[src/rtl/tetris_pkg.sv]
// rtl/tetris_pkg.sv - shared game-flow types and default timing constants
package tetris_pkg;

  localparam int CLK_HZ          = 50_000_000;
  localparam int SOFT_PERIOD_DEF = CLK_HZ / 50;
  localparam int LOCK_CYCLES_DEF = CLK_HZ / 10;
  localparam int MAX_RESETS_DEF  = 15;
  localparam int CNT_W_DEF       = 24;

  typedef enum logic [2:0] {IDLE, FALL, REQ, HGAP, LOCK_DELAY, LOCK} state_t;
  typedef enum logic [1:0] {GRAV, SOFT, HARD} src_t;

  function automatic logic [7:0] sat_inc8(input logic [7:0] v);
    return (v == 8'hFF) ? v : v + 8'd1;
  endfunction

endpackage

[src/rtl/drop_timer.sv]
// rtl/drop_timer.sv - up-counter with clear, enable and terminal-count flag
module drop_timer
  import tetris_pkg::*;
#(
  parameter int W    = CNT_W_DEF,
  parameter int TERM = SOFT_PERIOD_DEF
) (
  input  logic clk,
  input  logic rst,
  input  logic clr,
  input  logic en,
  output logic done
);

  logic [W-1:0] cnt;

  always_ff @(posedge clk) begin
    if (rst || clr) begin
      cnt <= '0;
    end else if (en) begin
      cnt <= cnt + 1'b1;
    end
  end

  assign done = (cnt == W'(TERM - 1));

endmodule

[src/rtl/drop_sequencer.sv]
// rtl/drop_sequencer.sv - gravity/soft/hard drop sequencing with lock delay
module drop_sequencer
  import tetris_pkg::*;
#(
  parameter int SOFT_PERIOD = SOFT_PERIOD_DEF,
  parameter int LOCK_CYCLES = LOCK_CYCLES_DEF,
  parameter int MAX_RESETS  = MAX_RESETS_DEF,
  parameter int CNT_W       = CNT_W_DEF
) (
  input  logic       clk,
  input  logic       rst,
  input  logic       pause,
  input  logic       spawn_valid,
  input  logic       tick,
  input  logic       soft_drop,
  input  logic       hard_drop,
  input  logic       moved,
  input  logic       down_ack,
  input  logic       down_blocked,
  input  logic       lock_ack,
  output logic       down_req,
  output logic       lock_req,
  output logic       active,
  output logic [7:0] drop_count
);

  localparam int RC_W = (MAX_RESETS < 1) ? 1 : $clog2(MAX_RESETS + 1);

  state_t          state, nxt;
  src_t            src, src_nxt;
  logic            probe, probe_nxt;
  logic [RC_W-1:0] resets;
  logic            soft_done, lock_done;
  logic            soft_fire, lock_expire, moved_ok, ack_ok, spawn_entry;

  assign soft_fire   = (state == FALL) && soft_drop && !pause && soft_done;
  assign lock_expire = (state == LOCK_DELAY) && !pause && lock_done;
  // moved is lowest priority in LOCK_DELAY, so any stronger event masks it
  assign moved_ok    = (state == LOCK_DELAY) && !pause && moved && !hard_drop &&
                       !lock_done && !tick && (resets < RC_W'(MAX_RESETS));
  assign ack_ok      = down_ack && !down_blocked;
  assign spawn_entry = (state == IDLE) && (nxt == FALL);

  drop_timer #(.W(CNT_W), .TERM(SOFT_PERIOD)) u_soft (
    .clk  (clk),
    .rst  (rst),
    .clr  (!pause && ((state != FALL) || !soft_drop || soft_fire)),
    .en   ((state == FALL) && soft_drop && !pause),
    .done (soft_done)
  );

  // Held at zero outside LOCK_DELAY/probe so every fresh grounding starts from 0
  drop_timer #(.W(CNT_W), .TERM(LOCK_CYCLES)) u_lock (
    .clk  (clk),
    .rst  (rst),
    .clr  ((state == IDLE) || (state == FALL) || moved_ok),
    .en   ((state == LOCK_DELAY) && !pause),
    .done (lock_done)
  );

  always_comb begin
    nxt       = state;
    src_nxt   = src;
    probe_nxt = probe;
    case (state)
      IDLE: if (spawn_valid && !pause) nxt = FALL;
      FALL: begin
        if (!pause) begin
          if (hard_drop) begin
            nxt = REQ; src_nxt = HARD; probe_nxt = 1'b0;
          end else if (tick) begin
            nxt = REQ; src_nxt = GRAV; probe_nxt = 1'b0;
          end else if (soft_fire) begin
            nxt = REQ; src_nxt = SOFT; probe_nxt = 1'b0;
          end
        end
      end
      // responses are honoured even while paused
      REQ: begin
        if (down_blocked) begin
          probe_nxt = 1'b0;
          nxt       = (src == HARD) ? LOCK : LOCK_DELAY;
        end else if (down_ack) begin
          probe_nxt = 1'b0;
          nxt       = (src == HARD) ? HGAP : FALL;
        end
      end
      HGAP: if (!pause) nxt = REQ;
      LOCK_DELAY: begin
        if (!pause) begin
          if (hard_drop || lock_done) begin
            nxt = LOCK;
          end else if (tick) begin
            nxt = REQ; src_nxt = GRAV; probe_nxt = 1'b1;
          end
        end
      end
      LOCK: if (lock_ack) nxt = IDLE;
      default: nxt = IDLE;
    endcase
  end

  always_ff @(posedge clk) begin
    if (rst) begin
      state      <= IDLE;
      src        <= GRAV;
      probe      <= 1'b0;
      resets     <= '0;
      drop_count <= '0;
      down_req   <= 1'b0;
      lock_req   <= 1'b0;
      active     <= 1'b0;
    end else begin
      state    <= nxt;
      src      <= src_nxt;
      probe    <= probe_nxt;
      down_req <= (nxt == REQ);
      lock_req <= (nxt == LOCK);
      active   <= (nxt != IDLE);
      if (spawn_entry) begin
        resets <= '0;
      end else if (moved_ok) begin
        resets <= resets + 1'b1;
      end
      if (spawn_entry) begin
        drop_count <= '0;
      end else if ((state == REQ) && ack_ok && (src != GRAV)) begin
        drop_count <= sat_inc8(drop_count);
      end
    end
  end

  logic unused_expire;
  assign unused_expire = lock_expire;

endmodule

[config.mk]
export PLATFORM = ihp-sg13g2
export DESIGN_NAME = drop_sequencer
export DESIGN_NICKNAME = d
export VERILOG_FILES = /design/src/rtl/tetris_pkg.sv /design/src/rtl/drop_timer.sv /design/src/rtl/drop_sequencer.sv
export SDC_FILE = /design/constraint.sdc
export NUM_CORES = 1
export LEC_CHECK = 0
export ABC_CLOCK_PERIOD_IN_PS = 3810
export BUFFER_PORTS_ARGS = -buffer_cell sg13g2_buf_2
export CAP_MARGIN = 30
export CORE_UTILIZATION = 49
export CTS_BUF_LIST = sg13g2_buf_16
export DETAILED_ROUTE_END_ITERATION = 10
export PLACE_DENSITY_LB_ADDON = 0.3
export SYNTH_ARGS = -nofsm -noshare
export SYNTH_HDL_FRONTEND = slang
export SYNTH_SLANG_ARGS = --single-unit
export TNS_END_PERCENT = 10
[constraint.sdc]
create_clock -name clk -period 3.81 [get_ports clk]
set_clock_uncertainty 0.1 [all_clocks]
set_input_delay 0 -clock clk [delete_from_list [all_inputs] [get_ports clk]]
set_output_delay 0 -clock clk [all_outputs]
set_load 0.02 [all_outputs]
==> impl_metrics.env, run 1 <==
export IMPL_cp_end_kind="flop"
export IMPL_syn_avg_cell_area_um2=16.8
export IMPL_dpl_cell_area_mm2=0.00713
export IMPL_total_power_mw=1.93
export IMPL_fin_worst_hold_slack_ps=5.26
export IMPL_finalSetupTns_ps=0
export IMPL_rrSetupSlack_ps=1980
export IMPL_ys_ff_latch=68
export IMPL_track_usage_pct=6.40
export IMPL_cts_buffer_depth=2
export IMPL_finalSetupViolCount=0
export IMPL_root_buffer="buf_16"
export IMPL_violations="max-fanout violations"
export IMPL_fin_crit_ps=1830
export IMPL_drtPass1Iterations=4
export IMPL_hold_end="u_soft.cnt[6]"
export IMPL_wl_per_cell_um=19.1
export IMPL_grtUsagemetal4_pct=0.0205
export IMPL_cts_tree="built"
export IMPL_slew_headroom_pct=85.4
export IMPL_overflow=0
export IMPL_drt_iter0_markers=131
export IMPL_taps=0
export IMPL_clock_latency_ps=220
export IMPL_peakVddDrop_v=0.00194
export IMPL_grtUsagemetal3_pct=9.16
export IMPL_cp_arrival_ps=1820
export IMPL_place_worst_setup_slack_ps=1960
export IMPL_clock_power_share_pct=47.1
export IMPL_grt_pass1_wl_um=16500
export IMPL_final_util_pct=61.6
export IMPL_antenna_left=0
export IMPL_slew_viol_final=0
export IMPL_min_from="rst"
export IMPL_rsz0062_at_grt="no"
export IMPL_grt_busiest_layer="Metal2"
export IMPL_cap_viol_max_count=0
export IMPL_crit_path_start_kind="flop"
export IMPL_path_max_fanout=8
export IMPL_routabilityCongestion=0.447
export IMPL_path_common_cell="buf_1"
export IMPL_power_density_mw_per_mm2=241
export IMPL_slowest_delay_ps=230
export IMPL_crit_path_top_delay_cell="dfrbpq_1"
export IMPL_path_clk_slew_ps=20
export IMPL_outcome="complete, but fails checks"
export IMPL_die_w_um=150
export IMPL_hold_depth=4
export IMPL_p_comb_share_pct=2.5
export IMPL_fp_dieH_um=150
export IMPL_power_internal_mw=1.64
export IMPL_period_share_pct=48.0
export IMPL_netlist_instances=385
export IMPL_globalRoutemetal2Util_pct=17.4
export IMPL_cp_required_ps=3800
export IMPL_cts_buffers=17
export IMPL_netlist_area_mm2=0.00648
export IMPL_hold_path_class="in -> reg"
export IMPL_critical_path_class="reg -> reg"
export IMPL_viasPerCell=5.38
export IMPL_drive_gt1_share_pct=8.53
export IMPL_htreeDepth=4
export IMPL_via_count=2714
export IMPL_grt_antenna_before_repair=0
export IMPL_leakagePower_nw=352
export IMPL_first_global_vias=2809
export IMPL_reg2reg_depth=9
export IMPL_dp_hpwl_um=7250
export IMPL_switching_share_pct=15.1
export IMPL_start_util_pct=49.8
export IMPL_path_cells="and4_1 -> and4_1 -> nand4_1 -> and3_1 -> o21ai_1 -> buf_1 -> buf_1 -> buf_1 -> nor2_1"
export IMPL_layout_setup_ws_ps=1980
export IMPL_rows=30
export IMPL_place_inst=472
export IMPL_ys_seq_area_share_pct=51.4
export IMPL_design_die_area_mm2=0.0225
export IMPL_areaGrowthSynthToFinish_pct=23.7
export IMPL_finalNonFillerCells=504
export IMPL_design_core_area_mm2=0.0130
export IMPL_power_switching_mw=0.292
export IMPL_fanout_violations=1
export IMPL_r2r_end="u_soft.cnt[12]"
export IMPL_p_seq_share_pct=50.5
export IMPL_worst_slew_pin_slew_ps=365
export IMPL_hold_violations=0
export IMPL_fin_area_mm2=0.00801
export IMPL_synth_flop_cell="dfrbpq_1"
export IMPL_grt_max_degree=17
export IMPL_synth_cell_type_count=31
export IMPL_io_pin_count=22
export IMPL_cts_sinks=68
export IMPL_fmax_ghz=0.547
export IMPL_io_buffer_count=21
export IMPL_rr_startpoint="u_soft.cnt[16]"
export IMPL_antenna_cells=0
export IMPL_drt_total_wl_um=9620
export IMPL_final_net_count=505
export IMPL_ys_warn_count=1
export IMPL_remaining_drc_errors=0
export IMPL_startpoint="u_soft.cnt[16]"
[layer usage]
metal / vias up / wire [um]
Metal1: 1516 / -
Metal2: 1171 / 5690
Metal3: 27 / 3760
Metal4: 0 / 169
Metal5: - / 0
[synth_stat cells (all sizes together) (4+ instances only)]
master  count  area share, %
nor2       77            8.7
dfrbpq     68             51
xor2       33            7.4
nand2      30            3.4
xnor2      22            4.9
nand4      21            3.5
nand3      17            2.4
inv        16            1.3
a21oi      13            1.8
buf        11            1.5
and2        9            1.3
and4        9            2.0
nor4        9            2.0
nor2b       8            1.1
nor3        8            1.1
o21ai       6           0.84
a21o        5           0.98
and3        5           0.98
nand2b      4           0.56
[kinds of logic after synthesis]
family | after synthesis | synth area share [%]
AO/OA/AOI/OAI | 27 | 4.26
AND/OR/NAND/NOR | 206 | 28.7
other | 1 | 0.112
buffers and inverters | 27 | 2.88
multiplexers | 1 | 0.280
XOR/XNOR | 55 | 12.3
flip-flops | 68 | 51.4
[flip-flops by register name, summed over array words and instances, names as in the netlist]
signal and count:
resets 4, state 3, src 2, u_lock.cnt 24, drop_count 8, lock_req 1
active 1, u_soft.cnt 24, down_req 1
[critical path, delay by kind of cell (launching register included)]
family / cells / cell delay, ps
buffers and inverters: 3 / 530
AOI/OAI and AO/OA: 1 / 190
DFF: 1 / 230
and+or+nand+nor: 5 / 640
[cell type report]
cell class | instances | area (um^2)
Timing Repair Buffer | 34 | 312
Fill cell | 678 | 5000
Clock inverter | 12 | 65.3
Tie cell | 68 | 494
Inverter | 16 | 87.1
Multi-Input combinational cell | 289 | 2950
Clock buffer | 17 | 771
Sequential cell | 68 | 3330
[layout by cell type, fill, tap and decap left out, types with 3 or more instances in the layout]
cell type / instances
nand2_1: 30
and4_1: 9
buf_2: 21
nor2_1: 75
nand3_1: 17
dfrbpq_1: 68
tiehi: 68
and3_1: 5
xnor2_1: 22
nor3_1: 8
buf_16: 17
inv_1: 28
a21o_1: 5
or2_1: 3
dlygate4sd3_1: 3
xor2_1: 33
nor2b_1: 8
a21oi_1: 13
and2_1: 9
o21ai_1: 6
buf_1: 10
nand4_1: 21
nor4_1: 6
nor4_2: 3
nand2b_1: 4
[power groups by stage]
stage                     sequential (mW)  combinational (mW)  clock, mW
after floorplan                     0.984              0.0308          0
after global placement              0.983              0.0434          0
after detailed placement            0.984              0.0440          0
after CTS                           0.976              0.0460      0.926
after global routing                0.976              0.0541      0.956
final                               0.976              0.0474      0.909
[worst max-delay path by stage]
| stage | end | cells after the start |
|---|---|---|
| final | u_soft.cnt[12] | 9 |
| after global routing | u_soft.cnt[18] | 9 |
| after CTS | u_soft.cnt[16] | 9 |
| after detailed placement | u_soft.cnt[12] | 9 |
| after global placement | u_soft.cnt[20] | 9 |
| after floorplan | src[0] | 6 |
[repair_timing]
item,4_1_cts,5_1_grt
hold endpoints to repair,4,0
setup buffers,0,0
setup endpoints to repair,0,0
gates resized for setup,0,0
hold buffers,3,0
(Power assumes the default switching activity.)
==> run 2, diff against run 1 <==
--- a/config.mk
+++ b/config.mk
@@ -5,7 +5,7 @@
 export SDC_FILE = /design/constraint.sdc
 export NUM_CORES = 1
 export LEC_CHECK = 0
-export ABC_CLOCK_PERIOD_IN_PS = 3810
+export ABC_CLOCK_PERIOD_IN_PS = 1800
 export BUFFER_PORTS_ARGS = -buffer_cell sg13g2_buf_2
 export CAP_MARGIN = 30
 export CORE_UTILIZATION = 49
==> constraint.sdc (replaced) <==
create_clock -name clk -period 1.8 [get_ports clk]
set_clock_uncertainty 0.1 [all_clocks]
set_input_delay 0 -clock clk [delete_from_list [all_inputs] [get_ports clk]]
set_output_delay 0 -clock clk [all_outputs]
set_load 0.02 [all_outputs]
==> run 2 against run 1 <==
Net effect: core utilization increased by 0.82 points; final cell count increased by 2.2%; highest routed layer unchanged; maximum frequency increased by 14%; total power increased by 110%; clock power increased by 110%; largest power group unchanged; worst hold slack improved by 37 ps; global-route usage increased by 0.38 points; sequential cell count unchanged; the flow still finishes with violations (max-fanout violations); routed wire length increased by 6.6%; non-clock buffer count increased by 11; sequential share of layout area decreased by 0.55 points.
==> impl_metrics.env, run 2 (synthesis results as in run 1) <==
export IMPL_grt_max_degree=17
export IMPL_power_density_mw_per_mm2=505
export IMPL_top_regs="u_lock.cnt x24, u_soft.cnt x24, drop_count x8"
export IMPL_grt_antenna_before_repair=0
export IMPL_peakVddDrop_v=0.00559
export IMPL_slew_headroom_pct=85.1
export IMPL_crit_family="simple AND/OR/NAND/NOR gates"
export IMPL_fanout_violations=1
export IMPL_fmax_ghz=0.622
export IMPL_slew_viol_final=0
export IMPL_taps=0
export IMPL_rsz0062_at_grt="no"
export IMPL_cap_viol_max_count=0
export IMPL_areaGrowthSynthToFinish_pct=25.3
export IMPL_finalSetupViolCount=0
export IMPL_violations="max-fanout violations"
export IMPL_fp_dieH_um=150
export IMPL_critical_path_class="reg -> reg"
export IMPL_antenna_cells=0
export IMPL_overflow=0
export IMPL_via_count=2819
export IMPL_design_core_area_mm2=0.0130
export IMPL_io_buffer_count=21
export IMPL_p_comb_share_pct=2.7
export IMPL_rows=30
export IMPL_path_common_cell="and4_1"
export IMPL_mostFrequentLayoutCells="nor2_1 (75), dfrbpq_1 (68), tiehi (68)"
export IMPL_period_share_pct=89.4
export IMPL_finalSetupTns_ps=0
export IMPL_drtPass1Iterations=4
export IMPL_power_switching_mw=0.620
export IMPL_final_net_count=516
export IMPL_die_w_um=150
export IMPL_htreeDepth=4
export IMPL_grt_pass1_wl_um=17300
export IMPL_hold_violations=0
export IMPL_power_internal_mw=3.48
export IMPL_leakagePower_nw=349
export IMPL_cts_buffers=17
export IMPL_antenna_left=0
export IMPL_cp_num_buf_inv=0
export IMPL_path_clk_slew_ps=20
export IMPL_io_pin_count=22
export IMPL_worst_slew_pin_slew_ps=372
export IMPL_routabilityCongestion=0.446
export IMPL_path_cells="and4_1 -> and4_1 -> nand4_1 -> a221oi_1 -> nor4_1 -> a21oi_1"
export IMPL_outcome="complete, but fails checks"
export IMPL_cp_arrival_ps=1580
export IMPL_cts_tree="built"
export IMPL_switching_share_pct=15.1
export IMPL_start_util_pct=49.8
export IMPL_crit_path_start_kind="flop"
export IMPL_first_global_vias=2897
export IMPL_crit_path_top_delay_cell="a221oi_1"
export IMPL_cts_sinks=68
export IMPL_slowest_delay_ps=370
export IMPL_rrSetupSlack_ps=190
export IMPL_final_common_cell="nor2_1"
export IMPL_drive_gt1_share_pct=8.35
export IMPL_remaining_drc_errors=0
export IMPL_dp_hpwl_um=7520
export IMPL_path_max_fanout=6
export IMPL_design_die_area_mm2=0.0225
export IMPL_cp_end_kind="flop"
export IMPL_viasPerCell=5.47
export IMPL_drt_total_wl_um=10300
export IMPL_cp_required_ps=1770
export IMPL_p_seq_share_pct=50.4
export IMPL_track_usage_pct=6.79
export IMPL_fin_crit_ps=1610
export IMPL_clock_latency_ps=210
export IMPL_wl_per_cell_um=19.9
export IMPL_hold_path_class="in -> reg"
export IMPL_cts_buffer_depth=2
export IMPL_total_power_mw=4.10
export IMPL_clock_power_share_pct=46.9
export IMPL_root_buffer="buf_16"
export IMPL_drt_iter0_markers=209
run 2: changes by cell type in the layout (fill, tap and decap cells not counted):
cell,delta
buf_1,+8
dlygate4sd3_1,+3
run 2: metal layers:
metal   track usage, %  wire length (um)
Metal5               0                 0
Metal2            18.9              5990
Metal4               0               307
Metal3            9.32              3960
run 2: worst reg2reg max path, stage by stage (launching register included):
cell and delay [ps]:
dfrbpq_1 220, and4_1 190, and4_1 180, nand4_1 160, a221oi_1 370, nor4_1 130, a21oi_1 120
run 2: final cells by class:
cell class	count	area (um^2)
Inverter	16	87.1
Clock buffer	17	771
Tie cell	68	494
Clock inverter	12	65.3
Timing Repair Buffer	45	419
Multi-Input combinational cell	289	2950
Fill cell	670	4890
Sequential cell	68	3330
run 2: power by group through the flow:
stage	logic (mW)	clock network, mW	registers, mW
final	0.109	1.92	2.07
after global placement	0.0970	0	2.08
after floorplan	0.0652	0	2.08
after global routing	0.124	2.02	2.07
after CTS	0.105	1.95	2.06
after detailed placement	0.0974	0	2.08
run 2: timing repair:
action / in CTS / in global routing
hold buffers: 6 / 0
setup buffers: 0 / 0
endpoints found under the hold margin: 10 / 0
gates resized for setup: 0 / 0
run 2: path summary, 6_finish.rpt:
| check | cells after the start | start | to |
|---|---|---|---|
| max | 6 | u_soft.cnt[16] | active |
| min | 5 | down_blocked | state[2] |
| max reg2reg | 6 | u_soft.cnt[16] | active |
| min reg2reg | 2 | resets[3] | resets[3] |
run 2: per-stage QoR:
stage	setup WS, ps	cells	hold slack [ps]	util, %	area, um^2
after floorplan	416	452	13.9	-	6970
after global placement	231	480	104	55.2	7190
after detailed placement	197	480	93.2	55.2	7190
after CTS	199	515	8.66	62.4	8120
after global routing	22.0	515	62.7	62.4	8120
final	191	515	42.4	62.4	8120
==> run 3, diff against run 2 <==
--- a/config.mk
+++ b/config.mk
@@ -8,7 +8,9 @@
 export ABC_CLOCK_PERIOD_IN_PS = 1800
 export BUFFER_PORTS_ARGS = -buffer_cell sg13g2_buf_2
 export CAP_MARGIN = 30
-export CORE_UTILIZATION = 49
+export CELL_PAD_IN_SITES_DETAIL_PLACEMENT = 0
+export CELL_PAD_IN_SITES_GLOBAL_PLACEMENT = 2
+export CORE_UTILIZATION = 41
 export CTS_BUF_LIST = sg13g2_buf_16
 export DETAILED_ROUTE_END_ITERATION = 10
 export PLACE_DENSITY_LB_ADDON = 0.3
==> run 3 against run 2 <==
Net effect: combinational power shrank 5%; the run still ends with max-fanout violations unresolved; final cell count decreased by 0.78%; core utilization decreased by 9.1 points; via count fell by 3.4%; critical path depth grew 1; clock-buffer cell count did not move; critical endpoint is now resets[2]; largest power group unchanged; cell area decreased by 0.45%.
==> impl_metrics.env, run 3 (synthesis results as in run 1) <==
export IMPL_outcome="complete, but fails checks"
export IMPL_violations="max-fanout violations"
export IMPL_metal4_length_um=89
export IMPL_slew_viol_final=0
export IMPL_finalSetupTns_ps=0
export IMPL_drtPass1Iterations=4
export IMPL_period_share_pct=88.5
export IMPL_cap_viol_max_count=0
export IMPL_die_w_um=161
export IMPL_cp_end_kind="flop"
export IMPL_grt_antenna_before_repair=0
export IMPL_leakagePower_nw=481
export IMPL_ctsResizeCount=0
export IMPL_start_util_pct=42.8
export IMPL_clock_latency_ps=210
export IMPL_routabilityCongestion=0.444
export IMPL_rsz0062_at_grt="no"
export IMPL_crit_path_top_delay_cell="dlygate4sd3_1"
export IMPL_hold_violations=0
export IMPL_total_power_mw=4.11
export IMPL_top_regs="u_lock.cnt x24, u_soft.cnt x24, drop_count x8"
export IMPL_cts_tree="built"
export IMPL_taps=0
export IMPL_htreeDepth=4
export IMPL_path_cells="nand2b_1 -> nor2_2 -> nand4_1 -> nor3_1 -> xnor2_1 -> nor2_1 -> dlygate4sd3_1"
export IMPL_postCtsHoldBufs=5
export IMPL_final_net_count=512
export IMPL_dp_hpwl_um=7340
export IMPL_drt_total_wl_um=9830
export IMPL_via_count=2723
export IMPL_slew_headroom_pct=85.8
export IMPL_drive_gt1_share_pct=8.61
export IMPL_fp_dieH_um=161
export IMPL_rows=32
export IMPL_hold_depth=4
export IMPL_path_clk_slew_ps=20
export IMPL_final_util_pct=53.4
export IMPL_slowest_delay_ps=370
export IMPL_finalSetupViolCount=0
export IMPL_worst_slew_pin_slew_ps=357
export IMPL_io_pin_count=22
export IMPL_overflow=0
export IMPL_peakVddDrop_v=0.00583
export IMPL_fin_crit_ps=1590
export IMPL_wl_metal3_um=4070
export IMPL_cts_buffers=17
export IMPL_viasPerCell=5.33
export IMPL_antenna_left=0
export IMPL_fanout_violations=1
export IMPL_design_core_area_mm2=0.0152
export IMPL_reg2reg_depth=7
export IMPL_antenna_cells=0
export IMPL_design_die_area_mm2=0.0258
export IMPL_power_density_mw_per_mm2=508
export IMPL_cp_depth=7
export IMPL_drt_metal2_wl_um=5670
export IMPL_remaining_drc_errors=0
export IMPL_grt_max_degree=17
export IMPL_cp_num_buf_inv=1
export IMPL_critical_path_class="reg -> reg"
export IMPL_root_buffer="buf_16"
export IMPL_cts_buffer_depth=2
export IMPL_cts_setup_buffers=0
export IMPL_cp_required_ps=1800
export IMPL_cp_arrival_ps=1590
export IMPL_io_buffer_count=21
export IMPL_path_max_fanout=6
export IMPL_fmax_ghz=0.628
export IMPL_drt_iter0_markers=116
export IMPL_areaGrowthSynthToFinish_pct=24.8
export IMPL_crit_family="simple AND/OR/NAND/NOR gates"
export IMPL_hold_path_class="in -> reg"
export IMPL_crit_path_start_kind="flop"
export IMPL_mostFrequentLayoutCells="nor2_1 (75), dfrbpq_1 (68), tiehi (68)"
export IMPL_track_usage_pct=5.54
export IMPL_first_global_vias=2807
export IMPL_wl_per_cell_um=19.2
export IMPL_final_common_cell="nor2_1"
export IMPL_grt_pass1_wl_um=16300
export IMPL_cts_sinks=68
==> run 3: changes by cell type in the layout (fill, tap and decap cells not counted), sizes merged <==
cell,delta
buf,-3
dlygate4sd3,-1
==> run 3: routing by layer <==
| layer | up-vias | share of wire (%) | global-route usage (%) |
|---|---|---|---|
| Metal1 | 1525 | - | - |
| Metal2 | 1170 | 58 | 14.7 |
| Metal3 | 28 | 41 | 8.27 |
| Metal4 | 0 | 0.91 | 0 |
| Metal5 | - | 0 | 0 |
==> run 3: report_power, final <==
group | internal [mW] | switching, mW | total [mW]
clock network | 1.38 | 0.558 | 1.94
registers | 2.06 | 0.00502 | 2.07
logic | 0.0354 | 0.0689 | 0.104
total | 3.48 | 0.631 | 4.11
==> run 3: path summary, 6_finish.rpt <==
check | startpoint | endpoint | slack (ps)
worst max-delay path | state[2] | resets[2] | 210
worst max register to register | state[2] | resets[2] | 210
worst min-delay path | tick | src[0] | 9
worst min register to register | resets[3] | resets[3] | 200
==> run 3: through the flow <==
stage / instance area (um^2) / hold slack, ps / setup slack [ps] / cells
floorplan: 6970 / 13.9 / 416 / 452
global placement: 7170 / 129 / 263 / 477
detailed placement: 7170 / 136 / 238 / 477
CTS: 8080 / 2.15 / 204 / 511
global route: 8080 / 34.2 / 55.4 / 511
finish: 8080 / 9.04 / 208 / 511
==> run 3: area by class of cell <==
class	instances	area, um^2
timing repair buffer	41	383
clock buffer	17	771
tie	68	494
clock inverter	12	65.3
inverter	16	87.1
fill	855	7070
multi-input combinational	289	2950
sequential	68	3330
==> run 3: tightest hold or removal path: cells and delay by family <==
kind | cells | cell delay, ps
compound gates | 1 | 60
simple gates | 2 | 150
buf+inv | 1 | 70
